File: src/rtl/dmem_pkg.sv
// -----------------------------------------------------------------------------
// dmem_pkg
// Shared definitions for the word-addressed data memory with posted-write
// buffer: default geometry, the buffer entry layout, the drain FSM state
// type and the byte-address to word-index helper.
// -----------------------------------------------------------------------------
package dmem_pkg;

    localparam int DEPTH_DEF        = 4;   // write-buffer entries
    localparam int AW_DEF           = 6;   // word-address bits
    localparam int DRAIN_CYCLES_DEF = 2;   // cycles a head waits before draining

    // Entries carry the widest possible word index (Addr[31:2]) so the struct
    // does not depend on AW; bits above AW are always zero and fold away.
    localparam int IDX_W = 30;

    typedef struct packed {
        logic             valid;
        logic [IDX_W-1:0] index;
        logic [31:0]      data;
    } wbuf_entry_t;

    typedef enum logic {
        DRAIN_IDLE = 1'b0,
        DRAIN_WAIT = 1'b1
    } drain_state_e;

    // Word index = Addr[aw+1:2]; byte offset and bits above the RAM are dropped,
    // so addresses that differ only there alias to the same word.
    function automatic logic [IDX_W-1:0] word_index(input logic [31:0] addr,
                                                   input int          aw);
        logic [IDX_W-1:0] mask;
        for (int i = 0; i < IDX_W; i++) begin
            mask[i] = (i < aw);
        end
        return addr[31:2] & mask;
    endfunction

endpackage

File: src/rtl/wbuf_fifo.sv
// -----------------------------------------------------------------------------
// wbuf_fifo
// In-order circular store buffer with youngest-match forwarding.
//
// Ports:
//   clk, reset        clock, async active-high reset (empties the buffer)
//   push_i            enqueue {push_index_i, push_data_i} at tail (ignored when full)
//   pop_i             dequeue the head (ignored when empty)
//   rd_index_i        word index searched by the load path
//   full_o, count_o   occupancy
//   head_valid_o,
//   head_index_o,
//   head_data_o       oldest entry, next to be written to RAM
//   hit_o, hit_data_o youngest valid entry matching rd_index_i
// -----------------------------------------------------------------------------
module wbuf_fifo
    import dmem_pkg::*;
#(
    parameter int DEPTH = DEPTH_DEF,
    parameter int AW    = AW_DEF
) (
    input  logic                   clk,
    input  logic                   reset,
    input  logic                   push_i,
    input  logic [IDX_W-1:0]       push_index_i,
    input  logic [31:0]            push_data_i,
    input  logic                   pop_i,
    input  logic [IDX_W-1:0]       rd_index_i,
    output logic                   full_o,
    output logic [$clog2(DEPTH):0] count_o,
    output logic                   head_valid_o,
    output logic [AW-1:0]          head_index_o,
    output logic [31:0]            head_data_o,
    output logic                   hit_o,
    output logic [31:0]            hit_data_o
);

    localparam int PW = $clog2(DEPTH);
    localparam int CW = PW + 1;

    wbuf_entry_t      entries_q [DEPTH];
    logic [PW-1:0]    wr_ptr_q, wr_ptr_d;
    logic [PW-1:0]    rd_ptr_q, rd_ptr_d;
    logic [CW-1:0]    count_q, count_d;
    logic             do_push, do_pop;
    logic [DEPTH-1:0] match;
    logic [PW-1:0]    age_slot;

    assign full_o  = (count_q == CW'(DEPTH));
    assign do_push = push_i && !full_o;
    assign do_pop  = pop_i && (count_q != '0);

    // NOTE: every always_comb output gets a default first so no path leaves it
    // unassigned; otherwise synthesis infers a latch.
    always_comb begin
        wr_ptr_d = wr_ptr_q;
        rd_ptr_d = rd_ptr_q;
        count_d  = count_q;
        // Pointers are PW bits wide, so the increment wraps modulo DEPTH.
        if (do_push) wr_ptr_d = wr_ptr_q + 1'b1;
        if (do_pop)  rd_ptr_d = rd_ptr_q + 1'b1;
        case ({do_push, do_pop})
            2'b10:   count_d = count_q + 1'b1;
            2'b01:   count_d = count_q - 1'b1;
            default: count_d = count_q;   // idle, or push+pop cancel out
        endcase
    end

    // NOTE: sequential state uses non-blocking assignments so every flop samples
    // the pre-edge values regardless of statement order.
    always_ff @(posedge clk or posedge reset) begin
        if (reset) begin
            wr_ptr_q <= '0;
            rd_ptr_q <= '0;
            count_q  <= '0;
            for (int i = 0; i < DEPTH; i++) begin
                entries_q[i] <= '0;
            end
        end else begin
            wr_ptr_q <= wr_ptr_d;
            rd_ptr_q <= rd_ptr_d;
            count_q  <= count_d;
            // Push and pop never target the same slot: that would need the
            // buffer to be both full (push blocked) and empty (pop blocked).
            if (do_pop) begin
                entries_q[rd_ptr_q].valid <= 1'b0;
            end
            if (do_push) begin
                entries_q[wr_ptr_q] <= '{valid: 1'b1, index: push_index_i, data: push_data_i};
            end
        end
    end

    // Every slot compares against the load index in parallel.
    always_comb begin
        for (int i = 0; i < DEPTH; i++) begin
            match[i] = entries_q[i].valid && (entries_q[i].index == rd_index_i);
        end
    end

    // Walk slots oldest to youngest so the last hit seen is the youngest store.
    always_comb begin
        hit_o      = 1'b0;
        hit_data_o = '0;
        age_slot   = rd_ptr_q;
        for (int k = 0; k < DEPTH; k++) begin
            age_slot = rd_ptr_q + PW'(k);
            if (match[age_slot]) begin
                hit_o      = 1'b1;
                hit_data_o = entries_q[age_slot].data;
            end
        end
    end

    assign count_o      = count_q;
    assign head_valid_o = entries_q[rd_ptr_q].valid;
    assign head_index_o = entries_q[rd_ptr_q].index[AW-1:0];
    assign head_data_o  = entries_q[rd_ptr_q].data;

endmodule

File: src/rtl/dmem_wbuf.sv
// -----------------------------------------------------------------------------
// dmem_wbuf
// Word-addressed data memory behind a posted-write buffer. Stores are queued
// and drained to RAM in order, one every DRAIN_CYCLES cycles; loads forward
// from the youngest buffered store to the same word, else read RAM.
//
// Ports:
//   clk        system clock
//   reset      async active-high; discards pending stores (RAM keeps contents)
//   MemWrite   store request this cycle
//   Addr       byte address (word index = Addr[AW+1:2])
//   WriteData  store data
//   ReadData   combinational load data
//   Stall      store rejected because the buffer is full; re-present it
//   Empty      no pending stores
//   Count      number of pending stores
// -----------------------------------------------------------------------------
module dmem_wbuf
    import dmem_pkg::*;
#(
    parameter int DEPTH        = DEPTH_DEF,
    parameter int AW           = AW_DEF,
    parameter int DRAIN_CYCLES = DRAIN_CYCLES_DEF
) (
    input  logic                   clk,
    input  logic                   reset,
    input  logic                   MemWrite,
    input  logic [31:0]            Addr,
    input  logic [31:0]            WriteData,
    output logic [31:0]            ReadData,
    output logic                   Stall,
    output logic                   Empty,
    output logic [$clog2(DEPTH):0] Count
);

    localparam int CW = $clog2(DEPTH) + 1;
    localparam int TW = (DRAIN_CYCLES > 1) ? $clog2(DRAIN_CYCLES) : 1;

    logic [IDX_W-1:0] idx;
    logic             full;
    logic [CW-1:0]    count;
    logic             accept;
    logic             head_valid;
    logic [AW-1:0]    head_index;
    logic [31:0]      head_data;
    logic             hit;
    logic [31:0]      hit_data;

    drain_state_e     state_q;
    logic [TW-1:0]    timer_q;
    logic             drain_fire;

    logic [31:0]      ram_q [2**AW];

    assign idx = word_index(Addr, AW);

    // Full is judged on the current occupancy even if the head drains this
    // same edge; costs at most one extra stall cycle and keeps Stall shallow.
    assign accept = MemWrite && !full;
    assign Stall  = MemWrite && full;

    wbuf_fifo #(
        .DEPTH (DEPTH),
        .AW    (AW)
    ) u_fifo (
        .clk          (clk),
        .reset        (reset),
        .push_i       (accept),
        .push_index_i (idx),
        .push_data_i  (WriteData),
        .pop_i        (drain_fire),
        .rd_index_i   (idx),
        .full_o       (full),
        .count_o      (count),
        .head_valid_o (head_valid),
        .head_index_o (head_index),
        .head_data_o  (head_data),
        .hit_o        (hit),
        .hit_data_o   (hit_data)
    );

    assign drain_fire = (state_q == DRAIN_WAIT) && head_valid
                     && (timer_q == TW'(DRAIN_CYCLES - 1));

    // Drain FSM: the timer measures how long the current head has waited and
    // restarts whenever a new entry becomes head.
    always_ff @(posedge clk or posedge reset) begin
        if (reset) begin
            state_q <= DRAIN_IDLE;
            timer_q <= '0;
        end else begin
            case (state_q)
                DRAIN_IDLE: begin
                    timer_q <= '0;
                    if (accept) state_q <= DRAIN_WAIT;
                end
                DRAIN_WAIT: begin
                    if (drain_fire) begin
                        timer_q <= '0;
                        // Last entry leaving with nothing arriving behind it.
                        if ((count == CW'(1)) && !accept) state_q <= DRAIN_IDLE;
                    end else begin
                        timer_q <= timer_q + 1'b1;
                    end
                end
            endcase
        end
    end

    // NOTE: the RAM array has no reset; clearing it is neither required nor
    // cheap, and its contents must survive a buffer reset.
    always_ff @(posedge clk) begin
        if (drain_fire) begin
            ram_q[head_index] <= head_data;
        end
    end

    // A load racing the drain of its own word still sees the buffered value,
    // which is the same value RAM takes at that edge.
    assign ReadData = hit ? hit_data : ram_q[idx[AW-1:0]];
    assign Empty    = (count == '0);
    assign Count    = count;

endmodule

File: config.mk
export PLATFORM = ihp-sg13g2
export DESIGN_NAME = dmem_wbuf
export DESIGN_NICKNAME = d
export VERILOG_FILES = /design/src/rtl/dmem_pkg.sv /design/src/rtl/wbuf_fifo.sv /design/src/rtl/dmem_wbuf.sv
export SDC_FILE = /design/constraint.sdc
export NUM_CORES = 2
export LEC_CHECK = 0
export BUFFER_PORTS_ARGS = -buffer_cell sg13g2_buf_2
export CAP_MARGIN = 30
export CORE_AREA = 18 18 592 595
export CTS_CLUSTER_SIZE = 7
export DETAILED_ROUTE_END_ITERATION = 7
export DIE_AREA = 0 0 610 613
export HOLD_SLACK_MARGIN = 0.02
export PLACE_DENSITY_LB_ADDON = 0.25
export SLEW_MARGIN = 0
export SYNTH_ARGS = -nofsm -noshare
export SYNTH_HDL_FRONTEND = slang
export SYNTH_HIERARCHICAL = 1
export SYNTH_SLANG_ARGS = --single-unit
export TNS_END_PERCENT = 20
File: constraint.sdc
create_clock -name clk -period 6.3 [get_ports clk]
set_clock_uncertainty 0.15 [all_clocks]
set_input_delay 0.315 -clock clk [delete_from_list [all_inputs] [get_ports clk]]
set_output_delay 0.315 -clock clk [all_outputs]
set_load 0.02 [all_outputs]
File: ihp-sg13g2_excerpts/config.mk
# From ihp-sg13g2/config.mk (excerpt)
# A value set with ?= is a default, which the design's own settings replace.
export DONT_USE_CELLS += \
sg13g2_lgcp_1 \
sg13g2_sighold \
sg13g2_slgcp_1 \
sg13g2_dfrbp_2
export CORE_MARGIN ?= 17.5
export PLACE_DENSITY ?= 0.65
export MIN_ROUTING_LAYER    ?= Metal2
export MAX_ROUTING_LAYER    ?= Metal5
File: ihp-sg13g2_excerpts/tech.lef
# From ihp-sg13g2/lef/sg13g2_tech.lef (excerpt)
LAYER Metal2
  TYPE ROUTING ;
  DIRECTION VERTICAL ;
  PITCH 0.48 ;
  WIDTH 0.20 ;
END Metal2
LAYER Metal3
  TYPE ROUTING ;
  DIRECTION HORIZONTAL ;
  PITCH 0.42 ;
  WIDTH 0.20 ;
END Metal3
LAYER Metal4
  TYPE ROUTING ;
  DIRECTION VERTICAL ;
  PITCH 0.48 ;
  WIDTH 0.20 ;
END Metal4
LAYER Metal5
  TYPE ROUTING ;
  DIRECTION HORIZONTAL ;
  PITCH 0.42 ;
  WIDTH 0.20 ;
END Metal5
# From ihp-sg13g2/lef/sg13g2_stdcell.lef (excerpt)
SITE CoreSite
  CLASS CORE ;
  SIZE 0.48 BY 3.78 ;
END CoreSite
File: ihp-sg13g2_excerpts/setRC.tcl
# From ihp-sg13g2/setRC.tcl (excerpt)
# kohm/um and pF/um, for estimates until the routed wires are extracted.
set_layer_rc -layer Metal2 -resistance 2.53519E-03 -capacitance 1.69121E-04
set_layer_rc -layer Metal3 -resistance 1.54329E-03 -capacitance 1.82832E-04
set_layer_rc -layer Metal4 -resistance 6.31424E-04 -capacitance 1.66454E-04
set_layer_rc -layer Metal5 -resistance 6.84051E-04 -capacitance 8.57431E-05
set_wire_rc -signal -resistance 2.07259E-03 -capacitance 1.73072E-04
set_wire_rc -clock -resistance 2.48603E-03 -capacitance 1.44812E-04
File: ihp-sg13g2_excerpts/cells.lib
/* Parts of the Liberty data used for synthesis and timing (excerpt, values as in the source).
   Cells: for some kinds of gate, the type with the most instances after synthesis. Some cells of
   the worst setup path after layout are included. Delay tables are given for some arcs of that
   path, cut to the rows and columns near its slews and loads. Of an arc's conditions, only those
   that set its delay on the path are kept. Everything else is left out. */
/* ihp-sg13g2/lib/sg13g2_stdcell_typ_1p20V_25C.lib */
library (sg13g2_stdcell_typ_1p20V_25C) {
  delay_model : table_lookup;
  capacitive_load_unit (1,pf);
  leakage_power_unit : "1pW";
  time_unit : "1ns";
  voltage_unit : "1V";
  input_threshold_pct_fall : 50;
  input_threshold_pct_rise : 50;
  nom_temperature : 25;
  nom_voltage : 1.2;
  output_threshold_pct_fall : 50;
  output_threshold_pct_rise : 50;
  slew_lower_threshold_pct_fall : 20;
  slew_lower_threshold_pct_rise : 20;
  slew_upper_threshold_pct_fall : 80;
  slew_upper_threshold_pct_rise : 80;
  operating_conditions (sg13g2_stdcell_typ_1p20V_25C) {
    process : 1;
    temperature : 25;
    voltage : 1.2;
  }
  lu_table_template (TIMING_DELAY_7x7ds1) {
    variable_1 : input_net_transition;
    variable_2 : total_output_net_capacitance;
  }
  cell (sg13g2_buf_1) {
    area : 7.2576;
    cell_leakage_power : 110.317;
    pin (X) {
      direction : "output";
      function : "A";
    }
    pin (A) {
      direction : "input";
      capacitance : 0.00226339;
    }
  }
  cell (sg13g2_buf_2) {
    area : 9.072;
    pin (X) {
      direction : "output";
      function : "A";
      timing () {
        related_pin : "A";
        timing_sense : positive_unate;
        timing_type : combinational;
        cell_rise (TIMING_DELAY_7x7ds1) {
          index_1 ("0.0186, 0.0966, 0.174, 0.3294, 0.6408");
          index_2 ("0.001, 0.0468, 0.078, 0.1296");
          values ( \
            "0.0560683, 0.126202, 0.169967, 0.241918", \
            "0.0935084, 0.164723, 0.20844, 0.280341", \
            "0.117733, 0.190429, 0.234213, 0.306203", \
            "0.152792, 0.229717, 0.272788, 0.344359", \
            "0.200937, 0.287749, 0.330368, 0.401223" \
          );
        }
      }
    }
    pin (A) {
      direction : "input";
      capacitance : 0.00261926;
    }
  }
  cell (sg13g2_dfrbpq_1) {
    area : 48.9888;
    cell_leakage_power : 510.516;
    pin (Q) {
      direction : "output";
      function : "IQ";
    }
    pin (CLK) {
      direction : "input";
      capacitance : 0.00276968;
    }
    pin (D) {
      direction : "input";
      capacitance : 0.00141962;
    }
    pin (RESET_B) {
      direction : "input";
      capacitance : 0.00508666;
    }
    ff (IQ,IQN) {
      clear : "RESET_B'";
      clocked_on : "CLK";
      next_state : "D";
    }
  }
  cell (sg13g2_mux2_1) {
    area : 18.144;
    cell_leakage_power : 246.339;
    pin (X) {
      direction : "output";
      function : "(!S*A0)+(S*A1)";
    }
    pin (A0) {
      direction : "input";
      capacitance : 0.00278055;
    }
    pin (A1) {
      direction : "input";
      capacitance : 0.00288461;
    }
    pin (S) {
      direction : "input";
      capacitance : 0.00505031;
    }
  }
  cell (sg13g2_mux4_1) {
    area : 38.1024;
    pin (X) {
      direction : "output";
      function : "(A0*(!S0*!S1))+(A1*(S0*!S1))+(A2*(!S0*S1))+(A3*(S0*S1))";
      timing () {
        related_pin : "S0";
        timing_sense : positive_unate;
        timing_type : combinational;
        when : "(!A2 * A3 * S1)";
        cell_rise (TIMING_DELAY_7x7ds1) {
          index_1 ("0.174, 0.3294");
          index_2 ("0.001, 0.0234");
          values ( \
            "0.187564, 0.270084", \
            "0.230923, 0.317411" \
          );
        }
      }
    }
    pin (A0) {
      direction : "input";
      capacitance : 0.0027824;
    }
    pin (A1) {
      direction : "input";
      capacitance : 0.00275974;
    }
    pin (A2) {
      direction : "input";
      capacitance : 0.00278105;
    }
    pin (A3) {
      direction : "input";
      capacitance : 0.00284281;
    }
    pin (S0) {
      direction : "input";
      capacitance : 0.00824878;
    }
    pin (S1) {
      direction : "input";
      capacitance : 0.00501805;
    }
  }
  cell (sg13g2_nand2_1) {
    area : 7.2576;
    pin (Y) {
      direction : "output";
      function : "!(A*B)";
      timing () {
        related_pin : "B";
        timing_sense : negative_unate;
        timing_type : combinational;
        cell_fall (TIMING_DELAY_7x7ds1) {
          index_1 ("0.0186, 0.0966");
          index_2 ("0.001, 0.0234");
          values ( \
            "0.0350609, 0.128175", \
            "0.0596944, 0.16506" \
          );
        }
      }
    }
    pin (A) {
      direction : "input";
      capacitance : 0.00288593;
    }
    pin (B) {
      direction : "input";
      capacitance : 0.00297812;
    }
  }
  cell (sg13g2_nand4_1) {
    area : 10.8864;
    pin (Y) {
      direction : "output";
      function : "!(A*B*C*D)";
      timing () {
        related_pin : "C";
        timing_sense : negative_unate;
        timing_type : combinational;
        cell_rise (TIMING_DELAY_7x7ds1) {
          index_1 ("0.0186, 0.0966, 0.174");
          index_2 ("0.001, 0.0234, 0.039");
          values ( \
            "0.0334166, 0.0978735, 0.141451", \
            "0.06469, 0.141592, 0.186053", \
            "0.0828102, 0.177369, 0.226036" \
          );
        }
      }
    }
    pin (A) {
      direction : "input";
      capacitance : 0.00287103;
    }
    pin (B) {
      direction : "input";
      capacitance : 0.00301034;
    }
    pin (C) {
      direction : "input";
      capacitance : 0.00302907;
    }
    pin (D) {
      direction : "input";
      capacitance : 0.00299934;
    }
  }
  cell (sg13g2_nor3_1) {
    area : 9.072;
    pin (Y) {
      direction : "output";
      function : "!(A+B+C)";
      timing () {
        related_pin : "B";
        timing_sense : negative_unate;
        timing_type : combinational;
        cell_rise (TIMING_DELAY_7x7ds1) {
          index_1 ("0.0186, 0.0966, 0.174");
          index_2 ("0.039, 0.0648, 0.108");
          values ( \
            "0.406929, 0.632144, 1.00944", \
            "0.436026, 0.66196, 1.03993", \
            "0.462346, 0.688677, 1.06671" \
          );
        }
      }
    }
    pin (A) {
      direction : "input";
      capacitance : 0.00301098;
    }
    pin (B) {
      direction : "input";
      capacitance : 0.00302226;
    }
    pin (C) {
      direction : "input";
      capacitance : 0.00289876;
    }
  }
  cell (sg13g2_xnor2_1) {
    area : 14.5152;
    cell_leakage_power : 194.767;
    pin (Y) {
      direction : "output";
      function : "!(A^B)";
    }
    pin (A) {
      direction : "input";
      capacitance : 0.00562179;
    }
    pin (B) {
      direction : "input";
      capacitance : 0.00508831;
    }
  }
}
# [Use of the excerpt's cells after synthesis]
[synth_cells_by_type] cell="mux2_1" count=2344 area_um2=42529.5
[synth_cells_by_type] cell="dfrbpq_1" count=2309 area_um2=113115.1
[synth_cells_by_type] cell="mux4_1" count=632 area_um2=24080.7
[synth_cells_by_type] cell="buf_1" count=296 area_um2=2148.2
[synth_cells_by_type] cell="xnor2_1" count=124 area_um2=1799.9
[synth_cells_by_type] cell="nand2_1" count=99 area_um2=718.5
[synth_cells_by_type] cell="buf_2" count=90 area_um2=816.5
[synth_cells_by_type] cell="nor3_1" count=83 area_um2=753.0
[synth_cells_by_type] cell="nand4_1" count=53 area_um2=577.0
[synth_cells_by_type] cell="other types (32)" count=1155 area_um2=16538.2
[synth_cells_by_type] cell="total" count=7185 area_um2=203076.6

# [Cell delays on the worst setup path of the routed design]
# Loads are pin plus wire capacitance. Wire resistance can move a delay away from a plain table lookup.
[layout_launch] path_kind="input-to-output" port_arrival_ns=0.3150
[layout_path_arcs] cell="dlygate4sd3_1" arc="A->X" edge_in_out="rise->rise" input_wire_delay_ns=0.0001 input_transition_ns=0.0003 fanout=1 load_pF=0.0080 arc_delay_ns=0.3600
[layout_path_arcs] cell="buf_2" arc="A->X" edge_in_out="rise->rise" input_wire_delay_ns=0.0001 input_transition_ns=0.0523 fanout=6 load_pF=0.0531 arc_delay_ns=0.1511
[layout_path_arcs] cell="buf_1" arc="A->X" edge_in_out="rise->rise" input_wire_delay_ns=0.0014 input_transition_ns=0.1149 fanout=8 load_pF=0.0534 arc_delay_ns=0.2369
[layout_path_arcs] cell="buf_1" arc="A->X" edge_in_out="rise->rise" input_wire_delay_ns=0.0021 input_transition_ns=0.2219 fanout=5 load_pF=0.0354 arc_delay_ns=0.2136
[layout_path_arcs] cell="buf_1" arc="A->X" edge_in_out="rise->rise" input_wire_delay_ns=0.0012 input_transition_ns=0.1507 fanout=8 load_pF=0.1143 arc_delay_ns=0.4116
[layout_path_arcs] cell="buf_1" arc="A->X" edge_in_out="rise->rise" input_wire_delay_ns=0.0096 input_transition_ns=0.4653 fanout=6 load_pF=0.0380 arc_delay_ns=0.2631
[layout_path_arcs] cell="buf_1" arc="A->X" edge_in_out="rise->rise" input_wire_delay_ns=0.0008 input_transition_ns=0.1620 fanout=7 load_pF=0.0654 arc_delay_ns=0.2826
[layout_path_arcs] cell="buf_1" arc="A->X" edge_in_out="rise->rise" input_wire_delay_ns=0.0041 input_transition_ns=0.2706 fanout=7 load_pF=0.0606 arc_delay_ns=0.2930
[layout_path_arcs] cell="buf_1" arc="A->X" edge_in_out="rise->rise" input_wire_delay_ns=0.0010 input_transition_ns=0.2514 fanout=7 load_pF=0.0668 arc_delay_ns=0.3064
[layout_path_arcs] cell="buf_1" arc="A->X" edge_in_out="rise->rise" input_wire_delay_ns=0.0004 input_transition_ns=0.2759 fanout=8 load_pF=0.0690 arc_delay_ns=0.3175
[layout_path_arcs] cell="buf_1" arc="A->X" edge_in_out="rise->rise" input_wire_delay_ns=0.0023 input_transition_ns=0.2850 fanout=8 load_pF=0.0754 arc_delay_ns=0.3372
[layout_path_arcs] cell="mux4_1" arc="S0->X" edge_in_out="rise->rise" input_wire_delay_ns=0.0020 input_transition_ns=0.3106 fanout=1 load_pF=0.0060 arc_delay_ns=0.2449
[layout_path_arcs] cell="nand2_1" arc="B->Y" edge_in_out="rise->fall" input_wire_delay_ns=0.0000 input_transition_ns=0.0519 fanout=1 load_pF=0.0200 arc_delay_ns=0.1286
[layout_path_arcs] cell="nand4_1" arc="C->Y" edge_in_out="fall->rise" input_wire_delay_ns=0.0005 input_transition_ns=0.1566 fanout=1 load_pF=0.0049 arc_delay_ns=0.0944
[layout_path_arcs] cell="nand3_1" arc="A->Y" edge_in_out="rise->fall" input_wire_delay_ns=0.0000 input_transition_ns=0.1050 fanout=1 load_pF=0.0051 arc_delay_ns=0.0983
[layout_path_arcs] cell="nor3_1" arc="B->Y" edge_in_out="fall->rise" input_wire_delay_ns=0.0000 input_transition_ns=0.0944 fanout=1 load_pF=0.0434 arc_delay_ns=0.4723
[layout_path_arcs] cell="buf_2" arc="A->X" edge_in_out="rise->rise" input_wire_delay_ns=0.0024 input_transition_ns=0.5587 fanout=1 load_pF=0.0242 arc_delay_ns=0.2306
[layout_capture] arrival_time_ns=4.7858 required_ns=5.8350 setup_slack_ns=1.0492

==> impl_metrics.env <==
export IMPL_outcome="finished with violations"
export IMPL_violations="max-fanout violations"
export IMPL_crit_top_cell="buf_1"
export IMPL_grt_pass1_vias=71800
export IMPL_die_h_um=613
export IMPL_postRouteAntennaNets=0
export IMPL_cts_resized=0
export IMPL_setup_viol=0
export IMPL_worstPathCellList="dlygate4sd3_1 > buf_2 > buf_1 > buf_1 > buf_1 > buf_1 > buf_1 > buf_1 > buf_1 > buf_1 > buf_1 > mux4_1 > nand2_1 > nand4_1 > nand3_1 > nor3_1 > buf_2"
export IMPL_synth_seq_cells=2309
export IMPL_wl_mm=443
export IMPL_fmax_ghz=0.190
export IMPL_io_pins=104
export IMPL_cts_sinks=2309
export IMPL_antenna_found_initial=3
export IMPL_grt_pass1_wl_mm=633
export IMPL_layout_cells_non_filler=10200
export IMPL_die_x_um=610
export IMPL_area_delta_synth_final_pct=16.1
export IMPL_rr_startpoint="u_fifo/rd_ptr_q[1]"
export IMPL_insertion_delay_ns=0.47
export IMPL_fp_row_count=152
export IMPL_wl_per_cell_um=43.5
export IMPL_yosysTopAreaCellShare=0.557
export IMPL_initialDrtViolationCount=4507
export IMPL_endpoint_kind="output pin"
export IMPL_hpwlAfterDp_mm=328
export IMPL_crit_start="Addr[3]"
export IMPL_numPortBuffers=77
export IMPL_viasPerCell=6.65
export IMPL_drv_fanout=2
export IMPL_slowest_stage="nor3_1"
export IMPL_post_route_period_util=0.833
export IMPL_critical_path_class="in2out"
export IMPL_syn_instance_count=7185
export IMPL_synth_cell_area_sq_um=203000
export IMPL_maxSlewViolCount=0
export IMPL_powerDensity_nw_per_um2=229
export IMPL_crit_fanout=8
export IMPL_ctsRootBufferMaster="buf_16"
export IMPL_cpPeakStageDelay_ns=0.47
export IMPL_final_cell_mix="mux2_1 (2344), dfrbpq_1 (2309), tiehi (2048)"
export IMPL_final_hold_violation_count=0
export IMPL_start_kind="primary input"
export IMPL_crit_required_ns=5.83
export IMPL_hold_depth=1
export IMPL_p_leak_nw=7720
export IMPL_synthTopCellsByArea="dfrbpq_1 (56%), mux2_1 (21%), mux4_1 (12%)"
export IMPL_arrival_ns=4.79
export IMPL_worstMarginPinSlew_ns=1.29
export IMPL_netlist_top_cell_by_area="dfrbpq_1"
export IMPL_drive_gt1_frac=0.0581
export IMPL_cts_buffer_depth=4
export IMPL_drc=0
export IMPL_fin_crit_ns=5.25
export IMPL_setup_tns_ns=0
export IMPL_well_tap_count=0
export IMPL_seq_area_frac_synth=0.557
export IMPL_grtUsageTotal=0.149
export IMPL_total_power_mw=53.9
export IMPL_gp_routability_congestion=0.511
export IMPL_synth_cell_types=41
export IMPL_hold_class="reg2reg"
export IMPL_hold_path_startpoint="timer_q"
export IMPL_dr_total_vias=67700
export IMPL_cts_buffers=411
export IMPL_die_area_sq_um=374000
export IMPL_holdWs_ns=0.116
export IMPL_synth_flop_cell="dfrbpq_1"
export IMPL_fin_nets=10200
export IMPL_yosysWarnings=4
export IMPL_ir_worst_vdd_mv=6.63
export IMPL_cts_setup_buffers=0
export IMPL_layout_commonest_cell="mux2_1"
export IMPL_cts_tree="done"
export IMPL_overflow=0
export IMPL_reg2reg_depth=8
export IMPL_cts_max_level=6
export IMPL_max_cap_violations=0
export IMPL_fp_coreArea_sq_um=330000
export IMPL_start_util=0.616
export IMPL_clk_pin_slew_ns=0.02
export IMPL_placedCellCount=9696
export IMPL_grt_max_degree=17
export IMPL_final_core_util=0.715
export IMPL_grt_setup_unrepaired="no"
export IMPL_avgSynthCellArea_sq_um=28.3
export IMPL_first_pass_iters=5
export IMPL_slew_limit_headroom=0.484
[repair_timing]
item | in CTS | in global routing
endpoints found under the hold margin | 149 | 0
endpoints found under the setup margin | 0 | 0
hold buffers | 39 | 0
[worst paths after layout]
kind / to / slack, ns
min in group asynchronous: state_q / 0.32
worst min register to register: timer_q / 0.12
worst max register to register: ram_q[21][21] / 2.40
worst min-delay path: timer_q / 0.12
max in group asynchronous: u_fifo/entries_q[84] / 4.08
worst max-delay path: ReadData[20] / 1.05
[stage by stage]
stage	instance area [sq um]	setup slack, ns
global placement	215000	1.49
global route	236000	0.741
CTS	236000	1.02
floorplan	219000	1.25
finish	236000	1.05
detailed placement	215000	1.45
[logic make-up (layout without fill, tap and decap cells)]
family | count (synthesis) | in the layout | share of synthesized area
AO/OA/AOI/OAI | 269 | 269 | 0.0140
XOR/XNOR | 127 | 127 | 0.00908
buffers and inverters | 838 | 1592 | 0.0616
flip-flops | 2309 | 2309 | 0.557
multiplexers | 2976 | 2976 | 0.328
other | 2 | 2249 | 0.0000715
AND/OR/NAND/NOR | 664 | 664 | 0.0302
[power by group]
part	switching (mW)	internal [mW]	total [mW]
logic	6.39	5.24	11.6
clock network	4.80	10.2	15.0
registers	1.66	25.7	27.3
[final cells by class]
| class | instances | area [sq um] |
|---|---|---|
| inverter | 20 | 118 |
| multi-input combinational | 4036 | 77400 |
| fill | 12600 | 93800 |
| clock inverter | 1 | 5.44 |
| tie | 2240 | 16300 |
| clock buffer | 441 | 20000 |
| sequential | 2309 | 113000 |
| antenna | 9 | 49.0 |
| timing repair buffer | 1130 | 8760 |
[Yosys cell counts, types with 54 or more instances]
master,n
a221oi_1,54
and2_1,60
buf_1,296
buf_2,90
buf_4,160
buf_8,239
dfrbpq_1,2309
mux2_1,2344
mux4_1,632
nand2_1,99
nand2b_1,90
nand3_1,61
nor2_1,109
nor3_1,83
o21ai_1,118
xnor2_1,124
[metal layers]
layer,vias up,part of all wire,track usage,wire length [um]
Metal1,32800,-,-,-
Metal2,32800,0.49,0.342,218000
Metal3,2025,0.46,0.251,205000
Metal4,79,0.044,0.00903,19600
Metal5,-,0.0018,0.0000989,808
[flip-flops by register name, indices dropped and copies added, names as in the netlist]
signal            count
u_fifo/rd_ptr_q       2
state_q               1
u_fifo/wr_ptr_q       2
ram_q              2048
timer_q               1
u_fifo/entries_q    252
u_fifo/count_o        3
[worst max-delay path: cells and delay by family]
kind          cells  cell delay [ns]
mux               1             0.24
simple gates      4             0.79
buf+inv          12             3.40
Power figures use the tool's default switching activity.
